--- src/rtl/serial_adder_pkg.sv ---
// Shared types and constants for the bit-serial adder.
// The optional overflow output is enabled by defining SERIAL_ADDER_OVF_EN.
package serial_adder_pkg;

    typedef enum logic [1:0] {
        IDLE  = 2'd0,
        SHIFT = 2'd1,
        DONE  = 2'd2
    } state_t;

    localparam int DEFAULT_WIDTH = 8;

    function automatic bit width_ok(input int width);
        return (width >= 1) && (width <= 64);
    endfunction

endpackage

--- src/rtl/serial_adder_fa_cell.sv ---
// One-bit full adder: the only arithmetic in the serial adder.
module fa_cell (
    input  logic a,
    input  logic b,
    input  logic ci,
    output logic s,
    output logic co
);

    assign s  = a ^ b ^ ci;
    assign co = (a & b) | (a & ci) | (b & ci);

endmodule

--- src/rtl/serial_adder.sv ---
// Bit-serial WIDTH-bit adder: operands are added LSB-first, one bit per clock.
// Define SERIAL_ADDER_OVF_EN to add the signed-overflow output ovf.
module serial_adder
    import serial_adder_pkg::*;
#(
    parameter int WIDTH = DEFAULT_WIDTH
) (
    input  logic             clk,
    input  logic             rst,
    input  logic             in_valid,
    output logic             in_ready,
    input  logic [WIDTH-1:0] a,
    input  logic [WIDTH-1:0] b,
    input  logic             cin,
    output logic             out_valid,
    input  logic             out_ready,
    output logic [WIDTH-1:0] sum,
    output logic             cout,
    output logic             busy
`ifdef SERIAL_ADDER_OVF_EN
    ,
    output logic             ovf
`endif
);

    localparam int CNT_W = $clog2(WIDTH + 1);
    localparam logic [CNT_W-1:0] LAST = CNT_W'(WIDTH - 1);

    if (!width_ok(WIDTH)) begin : g_bad_width
        $error("serial_adder: WIDTH must be in 1..64");
    end

    state_t           state;
    state_t           state_next;
    logic [WIDTH-1:0] a_sr;
    logic [WIDTH-1:0] b_sr;
    logic [WIDTH-1:0] sum_sr;
    logic [WIDTH-1:0] sum_shifted;
    logic             carry;
    logic [CNT_W-1:0] cnt;
    logic             fa_s;
    logic             fa_co;

    fa_cell u_fa (
        .a  (a_sr[0]),
        .b  (b_sr[0]),
        .ci (carry),
        .s  (fa_s),
        .co (fa_co)
    );

    // NOTE: every always_comb output gets a default first so no latch is inferred.
    always_comb begin
        sum_shifted            = sum_sr >> 1;
        sum_shifted[WIDTH-1]   = fa_s;
    end

    always_comb begin
        state_next = state;
        case (state)
            IDLE:    if (in_valid) state_next = SHIFT;
            SHIFT:   if (cnt == LAST) state_next = DONE;
            DONE:    if (out_ready) state_next = IDLE;
            default: state_next = IDLE;
        endcase
    end

    // NOTE: sequential state uses non-blocking assignments so all registers update together.
    always_ff @(posedge clk) begin
        if (rst) state <= IDLE;
        else     state <= state_next;
    end

    always_ff @(posedge clk) begin
        if (rst) begin
            a_sr   <= '0;
            b_sr   <= '0;
            sum_sr <= '0;
            carry  <= 1'b0;
            cnt    <= '0;
        end else begin
            case (state)
                IDLE: begin
                    if (in_valid) begin
                        a_sr  <= a;
                        b_sr  <= b;
                        carry <= cin;
                        cnt   <= '0;
                    end
                end
                SHIFT: begin
                    a_sr   <= a_sr >> 1;
                    b_sr   <= b_sr >> 1;
                    sum_sr <= sum_shifted;
                    carry  <= fa_co;
                    cnt    <= cnt + 1'b1;
                end
                default: ;
            endcase
        end
    end

`ifdef SERIAL_ADDER_OVF_EN
    logic msb_ci;

    // The carry FF still holds the carry into the MSB just before the last shift edge.
    always_ff @(posedge clk) begin
        if (rst)                                msb_ci <= 1'b0;
        else if (state == SHIFT && cnt == LAST) msb_ci <= carry;
    end

    assign ovf = msb_ci ^ carry;
`endif

    assign in_ready  = (state == IDLE);
    assign out_valid = (state == DONE);
    assign busy      = (state != IDLE);
    assign sum       = sum_sr;
    assign cout      = carry;

endmodule

--- config.mk ---
export PLATFORM = ihp-sg13g2
export DESIGN_NAME = serial_adder
export DESIGN_NICKNAME = d
export VERILOG_FILES = /design/src/rtl/serial_adder_pkg.sv /design/src/rtl/serial_adder_fa_cell.sv /design/src/rtl/serial_adder.sv
export SDC_FILE = /design/constraint.sdc
export NUM_CORES = 1
export LEC_CHECK = 0
export ABC_AREA = 1
export BUFFER_PORTS_ARGS = -buffer_cell sg13g2_buf_4
export CORE_UTILIZATION = 55
export DETAILED_ROUTE_END_ITERATION = 10
export GPL_ROUTABILITY_DRIVEN = 0
export PLACE_DENSITY = 0.8
export SLEW_MARGIN = 20
export SYNTH_ARGS = -nofsm -noshare
export SYNTH_HDL_FRONTEND = slang
export SYNTH_SLANG_ARGS = --single-unit
--- constraint.sdc ---
create_clock -name clk -period 1 [get_ports clk]
set_clock_uncertainty 0.05 [all_clocks]
set_input_delay 0.3 -clock clk [delete_from_list [all_inputs] [get_ports clk]]
set_output_delay 0.3 -clock clk [all_outputs]
set_load 0.02 [all_outputs]
# After elaboration in Yosys (flattened, before gate mapping)
# Cells that the tools add are included.
# op_classes
n_reduce_logical	5
mux	12
bitwise	7
addsub	1
n_eq_ne	6
# op_table
cell	n
8-bit one-hot mux with 2 select lines	2
8-bit 2-to-1 mux	2
4-bit one-hot mux with 2 select lines	1
2-bit 2-to-1 mux	3
2-bit one-hot mux with 3 select lines	1
4-bit by 1-bit adder with 4-bit output, second input constant	1
4-bit by 3-bit equality test with 1-bit output, second input constant	1
4-bit 2-to-1 mux	1
2-bit != test, second input constant	2
2-bit nonzero test	2
1-bit bitwise AND	3
3-bit AND reduction	1
2-bit by 1-bit equality test with 1-bit output, second input constant	1
2-bit equality test, second input constant	1
2-bit logical NOT	1
2-bit by 1-bit != test with 1-bit output, second input constant	1
1-bit bitwise OR	2
1-bit one-hot mux with 2 select lines	1
2-bit AND reduction	1
1-bit bitwise XOR	2
1-bit 2-to-1 mux	1
# word_totals
reg_bits	31
out_inout_bits	12
wordCells	37
inputBits	21

# Depth between registers and ports, before layout
# Gate-level depths: netlist of the first run.
# depth
depth_word	4
depth_mapped	7
mapped_depth_nobuf	7

# Cells and area by module
# From an unflattened synthesis of the first run, not the netlist that was laid out.
# hier_totals
hier_cells	187
hier_area_um2	3213.3
# by_module_without_submodules
module	seq_area_each_um2	instances	cells_each	area_each_um2
serial_adder	1518.7	1	180	3149.8
fa_cell	0.0	1	7	63.5

# Least setup slack after synthesis of the first run
# No wires, ideal clock.
# synth_path
path_kind	reg-to-reg
start	reg state[0]
end	reg cnt[1]
period_less_slack_ns	0.992
setup_ns	0.117
n_path_buf	0
arrival_ns	0.825
required_time_ns	0.833
path_slack_ns	0.008
path_stages_with_launch	7
cell_sequence	dfrbpq_1 -> nor2_1 -> inv_1 -> nor2_1 -> inv_1 -> nand2_1 -> nor2_2
# synth_between
elab_chain_len	3
elab_cells_between_ends	6
cone_classes	eq/ne: 2; mux: 1; reduce/logical: 3
# synth_lines
item	line	source
start, declared	serial_adder.sv:33	state_t state;
start signal, assigned	serial_adder.sv:71	else state <= state_next;
2-bit logical NOT *	n/a	
named net in_ready	serial_adder.sv:11	output logic in_ready,
2-bit != test (no source line) or 2-bit nonzero test (tied branches)	n/a	
2-bit AND reduction (no source line)	n/a	
end signal, assigned	serial_adder.sv:96	cnt <= cnt + 1'b1;
end, declared	serial_adder.sv:40	logic [CNT_W-1:0] cnt;
# The timed path passes the listed nets; every way through them passes the cells marked *.
# A chain may end at the register's enable or synchronous reset.

# Worst setup path in the final report of the first run
# layout_path
start	reg state[1]
end	out in_ready
# layout_between
elab_chain_len	1
# layout_lines
item	line	source
2-bit logical NOT	serial_adder.sv:115	assign in_ready = (state == IDLE);
end, declared	serial_adder.sv:11	
# Every way passes these cells.

==> impl_metrics.yaml, run 1 <==
status:
  status: "complete, but fails checks"
  violations: "negative setup slack"
power:
  power_leakage_nw: 96.98
  clkPwrFrac: 0.212
  switchingPower_mw: 0.5568
  power_switching_share: 0.1906
  finalPower_mw: 2.921
  power.density_mw_per_mm2: 699.3
  vdd_ir_drop_max_mv: 7.307
  cellInternalPower_mw: 2.364
  power_frac_seq: 0.629
  combPwrFrac: 0.159
setup_path:
  arrival_ns: 0.70
  end_kind: "primary output"
  worst-path-max-fanout: 3
  required_ns: 0.65
  startpoint_type: "register"
  crit_type: "reg -> out"
logic_synthesis:
  ys_warn_count: 1
  synth_seq_cells: 31
  syn_inst: 209
  syn_area_mm2: 0.002999
  synth_top_area_frac: 0.5064
  avgSynthCellArea_um2: 14.35
  ys_top_cells_by_area: "dfrbpq_1, o21ai_1, nand2_1"
  ys_types: 20
  yosysSeqAreaShare: 0.5064
  yosys.area.top_type: "dfrbpq_1"
floorplanning:
  core_area_mm2: 0.005274
  die_height_um: 108.8
  taps: 0
  core.rowCount: 19
  top_level_ports: 33
  die-area_mm2: 0.01185
  start_util: 0.5686
  die_x_um: 108.8
layout:
  nets: 325
  syn2layout_area_growth_pct: 39.26
  mostFrequentLayoutCells: "buf_4, o21ai_1, nand2_1, tiehi"
  antenna_cells: 0
  final_common_cell: "buf_4"
  post-route-cell-area_mm2: 0.004177
  final.fill_count: 249
  drive_gt1_frac: 0.2607
  utilization: 0.7919
sta:
  fmax_mhz: 955.8
  tightestPinTransition_ns: 0.1461
  slew-limit-headroom: 0.9417
  drv_fanout: 0
  fin_crit_ns: 1.046
  rsz0062_at_grt: "true"
  setup_ws_ns: -0.04623
  setup-violations-final: 3
  fin_crit_sh: 1.046
  hold_viol: 0
  timing.setup.tns_ns: -0.1116
  maxSlewViolCount: 0
route:
  routedWlPerCell_um: 17.61
  metal4WireLength_um: 113
  drt-metal2-wl_um: 3247
  vias: 1489
  wl_metal3_um: 1968
  dr.pass1.iters: 4
  drtAntennaViolNets: 0
  drt_iter0_drc: 85
  route.detailed.drc: 0
  drt-total-wl_um: 5337
  viasPerCell: 4.914
clocking:
  clock_sinks: 31
  max-clock-path-buffers: 2
  cts_tree: "built"
  ctsHtreeMaxLevel: 3
  cts_root_buf: "buf_4"
  ctsHoldBuffers: 0
  clk_latency_ns: 0.22
  clkTransAtPathRegs_ns: 0.04
  numCtsBuffers: 9
worst_hold_path:
  hold_path.class: "in -> reg"
global_routing:
  grt-ovfl-total: 0
  grt_pass1_vias: 1476
  grt_start_max_net_pins: 9
  grt_pass1_wl_um: 8380
  globalRouteTotalUtil: 0.06388
  antenna_found_initial: 0
run:
  drv_cap: 0
place:
  io_buffers: 32
  dp_hpwl_um: 3893
  post_dp_cell_area_mm2: 0.003799
  dpl_worst_slack_ns: -0.06750
## cell type report
cell class,instances,area [um2],area share
timing repair buffer,63,930.8,0.2228
clock inverter,1,5.443,0.001303
sequential,31,1522,0.3645
multi-input combinational,138,1179,0.2824
inverter,30,183.3,0.04387
tie,31,225.0,0.05387
clock buffer,9,130.6,0.03128
## worst max-delay path, cell delays in order, from the launching register on
cell and delay (ns):
dfrbpq_2 0.20, buf_8 0.08, nor2_2 0.08, buf_4 0.12
## flip-flops by register name, summed over array words and instances, names as in the netlist
| signal | count |
|---|---|
| a_sr | 8 |
| b_sr | 8 |
| sum | 8 |
| cnt | 4 |
| state | 2 |
| cout | 1 |
## cells by family after synthesis
group	count (synthesis)	synth area share
buffers and inverters	39	0.1004
AO/OA/AOI/OAI	56	0.1712
flip-flops	31	0.5064
AND/OR/NAND/NOR	81	0.2148
XOR/XNOR	1	0.004840
other	1	0.002420
## through the flow
stage,instances,hold WS (ns)
after floorplan,239,0.2219
after detailed placement,284,0.2411
final,303,0.1709
after CTS,296,0.1629
after global routing,303,0.1486
after global placement,284,0.2371
## power groups by stage
stage          clock (mW)  sequential (mW)  combinational, mW
6_report            0.619             1.84              0.465
5_1_grt             0.689             1.84              0.511
3_3_place_gp            0             1.85              0.389
4_1_cts             0.638             1.84              0.401
3_5_place_dp            0             1.85              0.393
2_1_floorplan           0             1.86              0.224
## repair_timing
item,in CTS,in global routing
cloned,0,0
setup endpoints to repair,8,13
setup buffers,2,7
resized for setup,6,14
pin swaps,1,6
## cells in the mapped netlist, drive strengths merged
master   n
nor2    42
a21oi   16
dfrbpq  31
buf      9
nand3    3
or2      1
xnor2    1
tiehi    1
nand2   32
o21ai   40
nor2b    3
inv     30
## worst paths after layout
path / start / endpoint / slack (ns) / cells past startpoint
worst max-delay path: state[1] / in_ready / -0.05 / 3
worst min-delay path: rst / state[0] / 0.17 / 2
worst max register to register: state[0] / a_sr[1] / -0.02 / 7
worst min register to register: a_sr[7] / a_sr[7] / 0.25 / 2
## per-layer routing
layer / up-vias / track usage / part of all wire
Metal1: 837 / - / -
Metal2: 614 / 0.1871 / 0.61
Metal3: 36 / 0.08294 / 0.37
Metal4: 2 / 0 / 0.021
Metal5: - / 0 / 0.0015
(Power assumes the default switching activity.)
==> run 2: changes to the inputs <==
--- a/config.mk
+++ b/config.mk
@@ -11,6 +11,7 @@
 export DETAILED_ROUTE_END_ITERATION = 10
 export GPL_ROUTABILITY_DRIVEN = 0
 export PLACE_DENSITY = 0.8
+export SKIP_LAST_GASP = 1
 export SLEW_MARGIN = 20
 export SYNTH_ARGS = -nofsm -noshare
 export SYNTH_HDL_FRONTEND = slang
==> run 2 against run 1 <==
The flow still finishes with violations (negative setup slack). Critical path depth stayed put. First-iteration DRC count is 4.7% lower. Worst setup slack better by 0.00052 ns. Via count is 1.7% higher. Critical path type unchanged. Largest cell class unchanged.
==> impl_metrics.yaml, run 2 (synthesis results as in run 1) <==
global_routing:
  globalRouteTotalUtil: 0.06388
  grt_pass1_wl_um: 8380
  grt-ovfl-total: 0
  grt_pass1_vias: 1476
  antenna_found_initial: 0
  grt_start_max_net_pins: 9
clocking:
  clk_latency_ns: 0.22
  max-clock-path-buffers: 2
  cts_tree: "built"
  clock_sinks: 31
  clkTransAtPathRegs_ns: 0.04
  numCtsBuffers: 9
  cts_root_buf: "buf_4"
  ctsHtreeMaxLevel: 3
route:
  viasPerCell: 4.997
  wl_metal3_um: 1975
  metal4WireLength_um: 137
  dr.pass1.iters: 4
  highest_layer: "Metal5"
  drt-total-wl_um: 5340
  drt-metal2-wl_um: 3216
  drtAntennaViolNets: 0
  vias: 1514
  routedWlPerCell_um: 17.62
  drt_iter0_drc: 81
  route.detailed.drc: 0
power:
  power.density_mw_per_mm2: 699.7
  vdd_ir_drop_max_mv: 7.307
  power_leakage_nw: 96.83
setup_path:
  required_ns: 0.65
  cp_slowest_stage_delay_ns: 0.20
  slowest_stage: "dfrbpq_2"
  end_kind: "primary output"
  crit_type: "reg -> out"
  arrival_ns: 0.70
  worst-path-max-fanout: 3
  crit_chain: "buf_8, nor2_2, buf_4"
  startpoint_type: "register"
  reg2reg_depth: 7
place:
  dpl_worst_slack_ns: -0.06750
  dp_hpwl_um: 3893
  dp_cells: 284
  io_buffers: 32
layout:
  fin_cells: 303
  antenna_cells: 0
  final_common_cell: "buf_4"
  drive_gt1_frac: 0.2541
  nets: 325
  final.fill_count: 250
  mostFrequentLayoutCells: "buf_4, o21ai_1, nand2_1, tiehi, nor2_1"
  multi_input_area_mm2: 0.001176
  syn2layout_area_growth_pct: 39.08
  seqCellArea_mm2: 0.001522
sta:
  fin_crit_sh: 1.046
  fmax_mhz: 956.3
  rsz0062_at_grt: "true"
  slew-limit-headroom: 0.9418
  tightestPinTransition_ns: 0.1460
  drv_fanout: 0
  fin_crit_ns: 1.046
  setup-violations-final: 3
  setup_ws_ns: -0.04571
  maxSlewViolCount: 0
  hold_viol: 0
floorplanning:
  core.rowCount: 19
  start_util: 0.5686
  top_level_ports: 33
  die_height_um: 108.8
  die_x_um: 108.8
  die-area_mm2: 0.01185
  core_area_mm2: 0.005274
  taps: 0
status:
  violations: "negative setup slack"
  status: "complete, but fails checks"
worst_hold_path:
  hold_path.class: "in -> reg"
  min_path_cells: 2
run:
  drv_cap: 0
run 2: final cells by class:
type / instances / share of cell area
flip-flops and latches: 31 / 0.3649
multi-input cells: 138 / 0.2819
repair buffers: 63 / 0.2227
tie cells: 31 / 0.05394
inverters: 30 / 0.04393
clock buffers: 9 / 0.03132
clock inverters: 1 / 0.001305
run 2: power by group:
group,switching [mW],internal (mW)
registers,0.0427,1.79
clock network,0.287,0.331
logic,0.226,0.237
run 2: layer usage:
| layer | vias to the layer above | GRT usage |
|---|---|---|
| Metal1 | 838 | - |
| Metal2 | 631 | 0.1871 |
| Metal3 | 41 | 0.08294 |
| Metal4 | 4 | 0 |
| Metal5 | - | 0 |
run 2: metrics by stage:
step	instance area (um2)	util	TNS, ns	total power, mW	hold slack [ns]
final	4171	0.7909	-0.1202	2.918	0.1707
after global routing	4171	0.7909	-0.7535	3.042	0.1486
after CTS	3975	0.7537	-0.1115	2.877	0.1629
after detailed placement	3799	0.7203	-0.5601	2.246	0.2411
after global placement	3799	0.7203	-0.2741	2.239	0.2371
after floorplan	3217	-	0	2.082	0.2219
run 2: final timing paths:
kind,from,slack [ns],to
setup / recovery,state[1],-0.05,in_ready
hold / removal,rst,0.17,state[0]
setup reg to reg,state[0],-0.03,a_sr[1]
hold reg to reg,a_sr[7],0.25,a_sr[7]
run 2: repair_timing:
action,4_1_cts,5_1_grt
setup buffers,2,7
resized for setup,6,12
endpoints found under the hold margin,0,0
hold buffers,0,0
pin swaps,1,6
endpoints found under the setup margin,8,13
run 2: worst max-delay path, delay by kind of cell, from the launching register on:
family,cells,cell delay [ns]
buf+inv,2,0.20
simple gates,1,0.08
flops,1,0.20
==> run 3: changes to the inputs <==
--- a/config.mk
+++ b/config.mk
@@ -5,12 +5,11 @@
 export SDC_FILE = /design/constraint.sdc
 export NUM_CORES = 1
 export LEC_CHECK = 0
-export ABC_AREA = 1
 export BUFFER_PORTS_ARGS = -buffer_cell sg13g2_buf_4
 export CORE_UTILIZATION = 55
 export DETAILED_ROUTE_END_ITERATION = 10
 export GPL_ROUTABILITY_DRIVEN = 0
-export PLACE_DENSITY = 0.8
+export PLACE_DENSITY = 0.81
 export SKIP_LAST_GASP = 1
 export SLEW_MARGIN = 20
 export SYNTH_ARGS = -nofsm -noshare
==> run 3 against run 2 <==
The run still ends with negative setup slack unresolved. Core utilization rose by 1.7 points. Maximum frequency is 3.1% lower. Non-clock buffer count increased by 10. Register-to-register slack got worse by 0.05 ns. Sequential cell count stayed put. Via count shrank 4.5%. Critical path depth up 1. Clock-buffer cell count did not move. Sequential power fell by 3%. Area after synthesis shrank 6.5%. Largest power group unchanged.
==> impl_metrics.yaml, run 3 <==
layout:
  drive_gt1_frac: 0.2360
  mostFrequentLayoutCells: "buf_4, tiehi, nand2_1, dfrbpq_1"
  antenna_cells: 0
  post-route-cell-area_mm2: 0.003903
  final_common_cell: "buf_4"
  multi_input_area_mm2: 0.001014
  nets: 289
  seqCellArea_mm2: 0.001522
  final.fill_count: 179
  syn2layout_area_growth_pct: 39.13
global_routing:
  grt_pass1_vias: 1393
  grt-ovfl-total: 0
  globalRouteTotalUtil: 0.07213
  grt_pass1_wl_um: 8589
  grt_start_max_net_pins: 9
  antenna_found_initial: 0
logic_synthesis:
  ys.flop_type: "dfrbpq_1"
  yosys.area.top_type: "dfrbpq_1"
  ys_warn_count: 1
  ys_top_cells_by_area: "dfrbpq_1, a221oi_1, nand2_1"
  yosysMostFrequentCell: "dfrbpq_1"
  syn_area_mm2: 0.002805
  synth_seq_cells: 31
  avgSynthCellArea_um2: 16.80
  synth_commonest_cells: "dfrbpq_1, nand2_1, a21oi_1"
  ys_types: 23
  synth_top_area_frac: 0.5414
  yosysSeqAreaShare: 0.5414
  syn_inst: 167
clocking:
  cts_root_buf: "buf_4"
  clk_latency_ns: 0.22
  numCtsBuffers: 9
  max-clock-path-buffers: 2
  ctsHtreeMaxLevel: 3
  cts_tree: "built"
  clock_sinks: 31
  clkTransAtPathRegs_ns: 0.04
sta:
  fmax_mhz: 926.6
  setup-violations-final: 16
  fin_crit_sh: 1.079
  hold_viol: 0
  setup_ws_ns: -0.07918
  tightestPinTransition_ns: 0.1885
  fin_crit_ns: 1.079
  drv_fanout: 0
  rsz0062_at_grt: "true"
  slew-limit-headroom: 0.9248
  maxSlewViolCount: 0
route:
  route.detailed.drc: 0
  drtAntennaViolNets: 0
  routedWlPerCell_um: 20.72
  vias: 1446
  drt_iter0_drc: 79
  drt-total-wl_um: 5532
  dr.pass1.iters: 4
  viasPerCell: 5.416
place:
  post_dp_cell_area_mm2: 0.003569
  io_buffers: 32
  dp_hpwl_um: 4274
  dpl_worst_slack_ns: -0.2224
worst_hold_path:
  hp-start: "rst"
  min_path_cells: 2
  whs_endpoint: "sum[3]"
  hold_path.class: "in -> reg"
setup_path:
  r2r_start: "state[0]"
  worst-path-max-fanout: 4
  startpoint_type: "register"
  required_ns: 0.65
  r2r_slack_ns: -0.08
  reg2reg_depth: 6
  crit_type: "reg -> out"
  end_kind: "primary output"
  reg2reg_to: "a_sr[4]"
  arrival_ns: 0.73
floorplanning:
  taps: 0
  core_area_mm2: 0.004834
  core.rowCount: 18
  die-area_mm2: 0.01132
  die_height_um: 106.4
  start_util: 0.5803
  top_level_ports: 33
  die_x_um: 106.4
power:
  power_leakage_nw: 90.85
  finalPower_mw: 2.707
  vdd_ir_drop_max_mv: 6.032
  power.density_mw_per_mm2: 693.7
status:
  status: "complete, but fails checks"
  violations: "negative setup slack"
run:
  drv_cap: 0
==> run 3: worst max-delay path by stage <==
stage / slack, ns / from / to / cells past startpoint
6_report: -0.08 / state[0] / in_ready / 4
5_1_grt: -0.13 / state[0] / cout / 6
4_1_cts: -0.09 / state[0] / in_ready / 4
3_5_place_dp: -0.22 / in_valid / a_sr[6] / 6
3_3_place_gp: -0.06 / in_valid / a_sr[5] / 5
2_1_floorplan: 0.07 / in_valid / cout / 5
==> run 3: cells by family after synthesis <==
logic type | count (synthesis) | share of synthesized area
AO/OA/AOI/OAI | 46 | 0.1811
XOR/XNOR | 2 | 0.01035
buffers and inverters | 30 | 0.09574
flip-flops | 31 | 0.5414
multiplexers | 3 | 0.01941
other | 1 | 0.002587
AND/OR/NAND/NOR | 54 | 0.1494
==> run 3: layout make-up <==
class,instances,area share
Clock buffer,9,0.03347
Clock inverter,1,0.001395
Inverter,17,0.02417
Multi-Input combinational cell,105,0.2599
Sequential cell,31,0.3901
Tie cell,31,0.05765
Timing Repair Buffer,73,0.2334
==> run 3: stage by stage <==
| step | utilization | hold WS [ns] | cells | TNS (ns) |
|---|---|---|---|---|
| after global routing | 0.8074 | 0.1801 | 267 | -2.283 |
| after floorplan | - | 0.2313 | 197 | 0 |
| final | 0.8074 | 0.1891 | 267 | -0.7075 |
| after global placement | 0.7324 | 0.2396 | 240 | -0.7588 |
| after detailed placement | 0.7384 | 0.2444 | 244 | -3.522 |
| after CTS | 0.7860 | 0.1818 | 260 | -0.3241 |
==> run 3: per-layer routing <==
metal | routed length (um) | global-route usage | up-vias
Metal3 | 2054 | 0.09783 | 47
Metal5 | 0 | 0 | -
Metal1 | - | - | 760
Metal2 | 3277 | 0.2041 | 639
Metal4 | 200 | 0 | 0
==> run 3: repair_timing <==
action | in CTS | in global routing
hold buffers | 0 | 0
setup buffers | 7 | 7
endpoints found under the setup margin | 19 | 33
cloned | 0 | 0
pin swaps | 2 | 10
gates resized for setup | 10 | 9
==> run 3: power by group <==
part	total, mW	internal (mW)	switching, mW
registers	1.79	1.75	0.0306
clock network	0.610	0.331	0.279
logic	0.312	0.165	0.147
total	2.71	2.25	0.457
==> run 3: worst max-delay path, cell delays in order, from the launching register on <==
cell and delay, ns:
dfrbpq_2 0.20, buf_8 0.08, or2_1 0.11, inv_2 0.04, buf_8 0.07
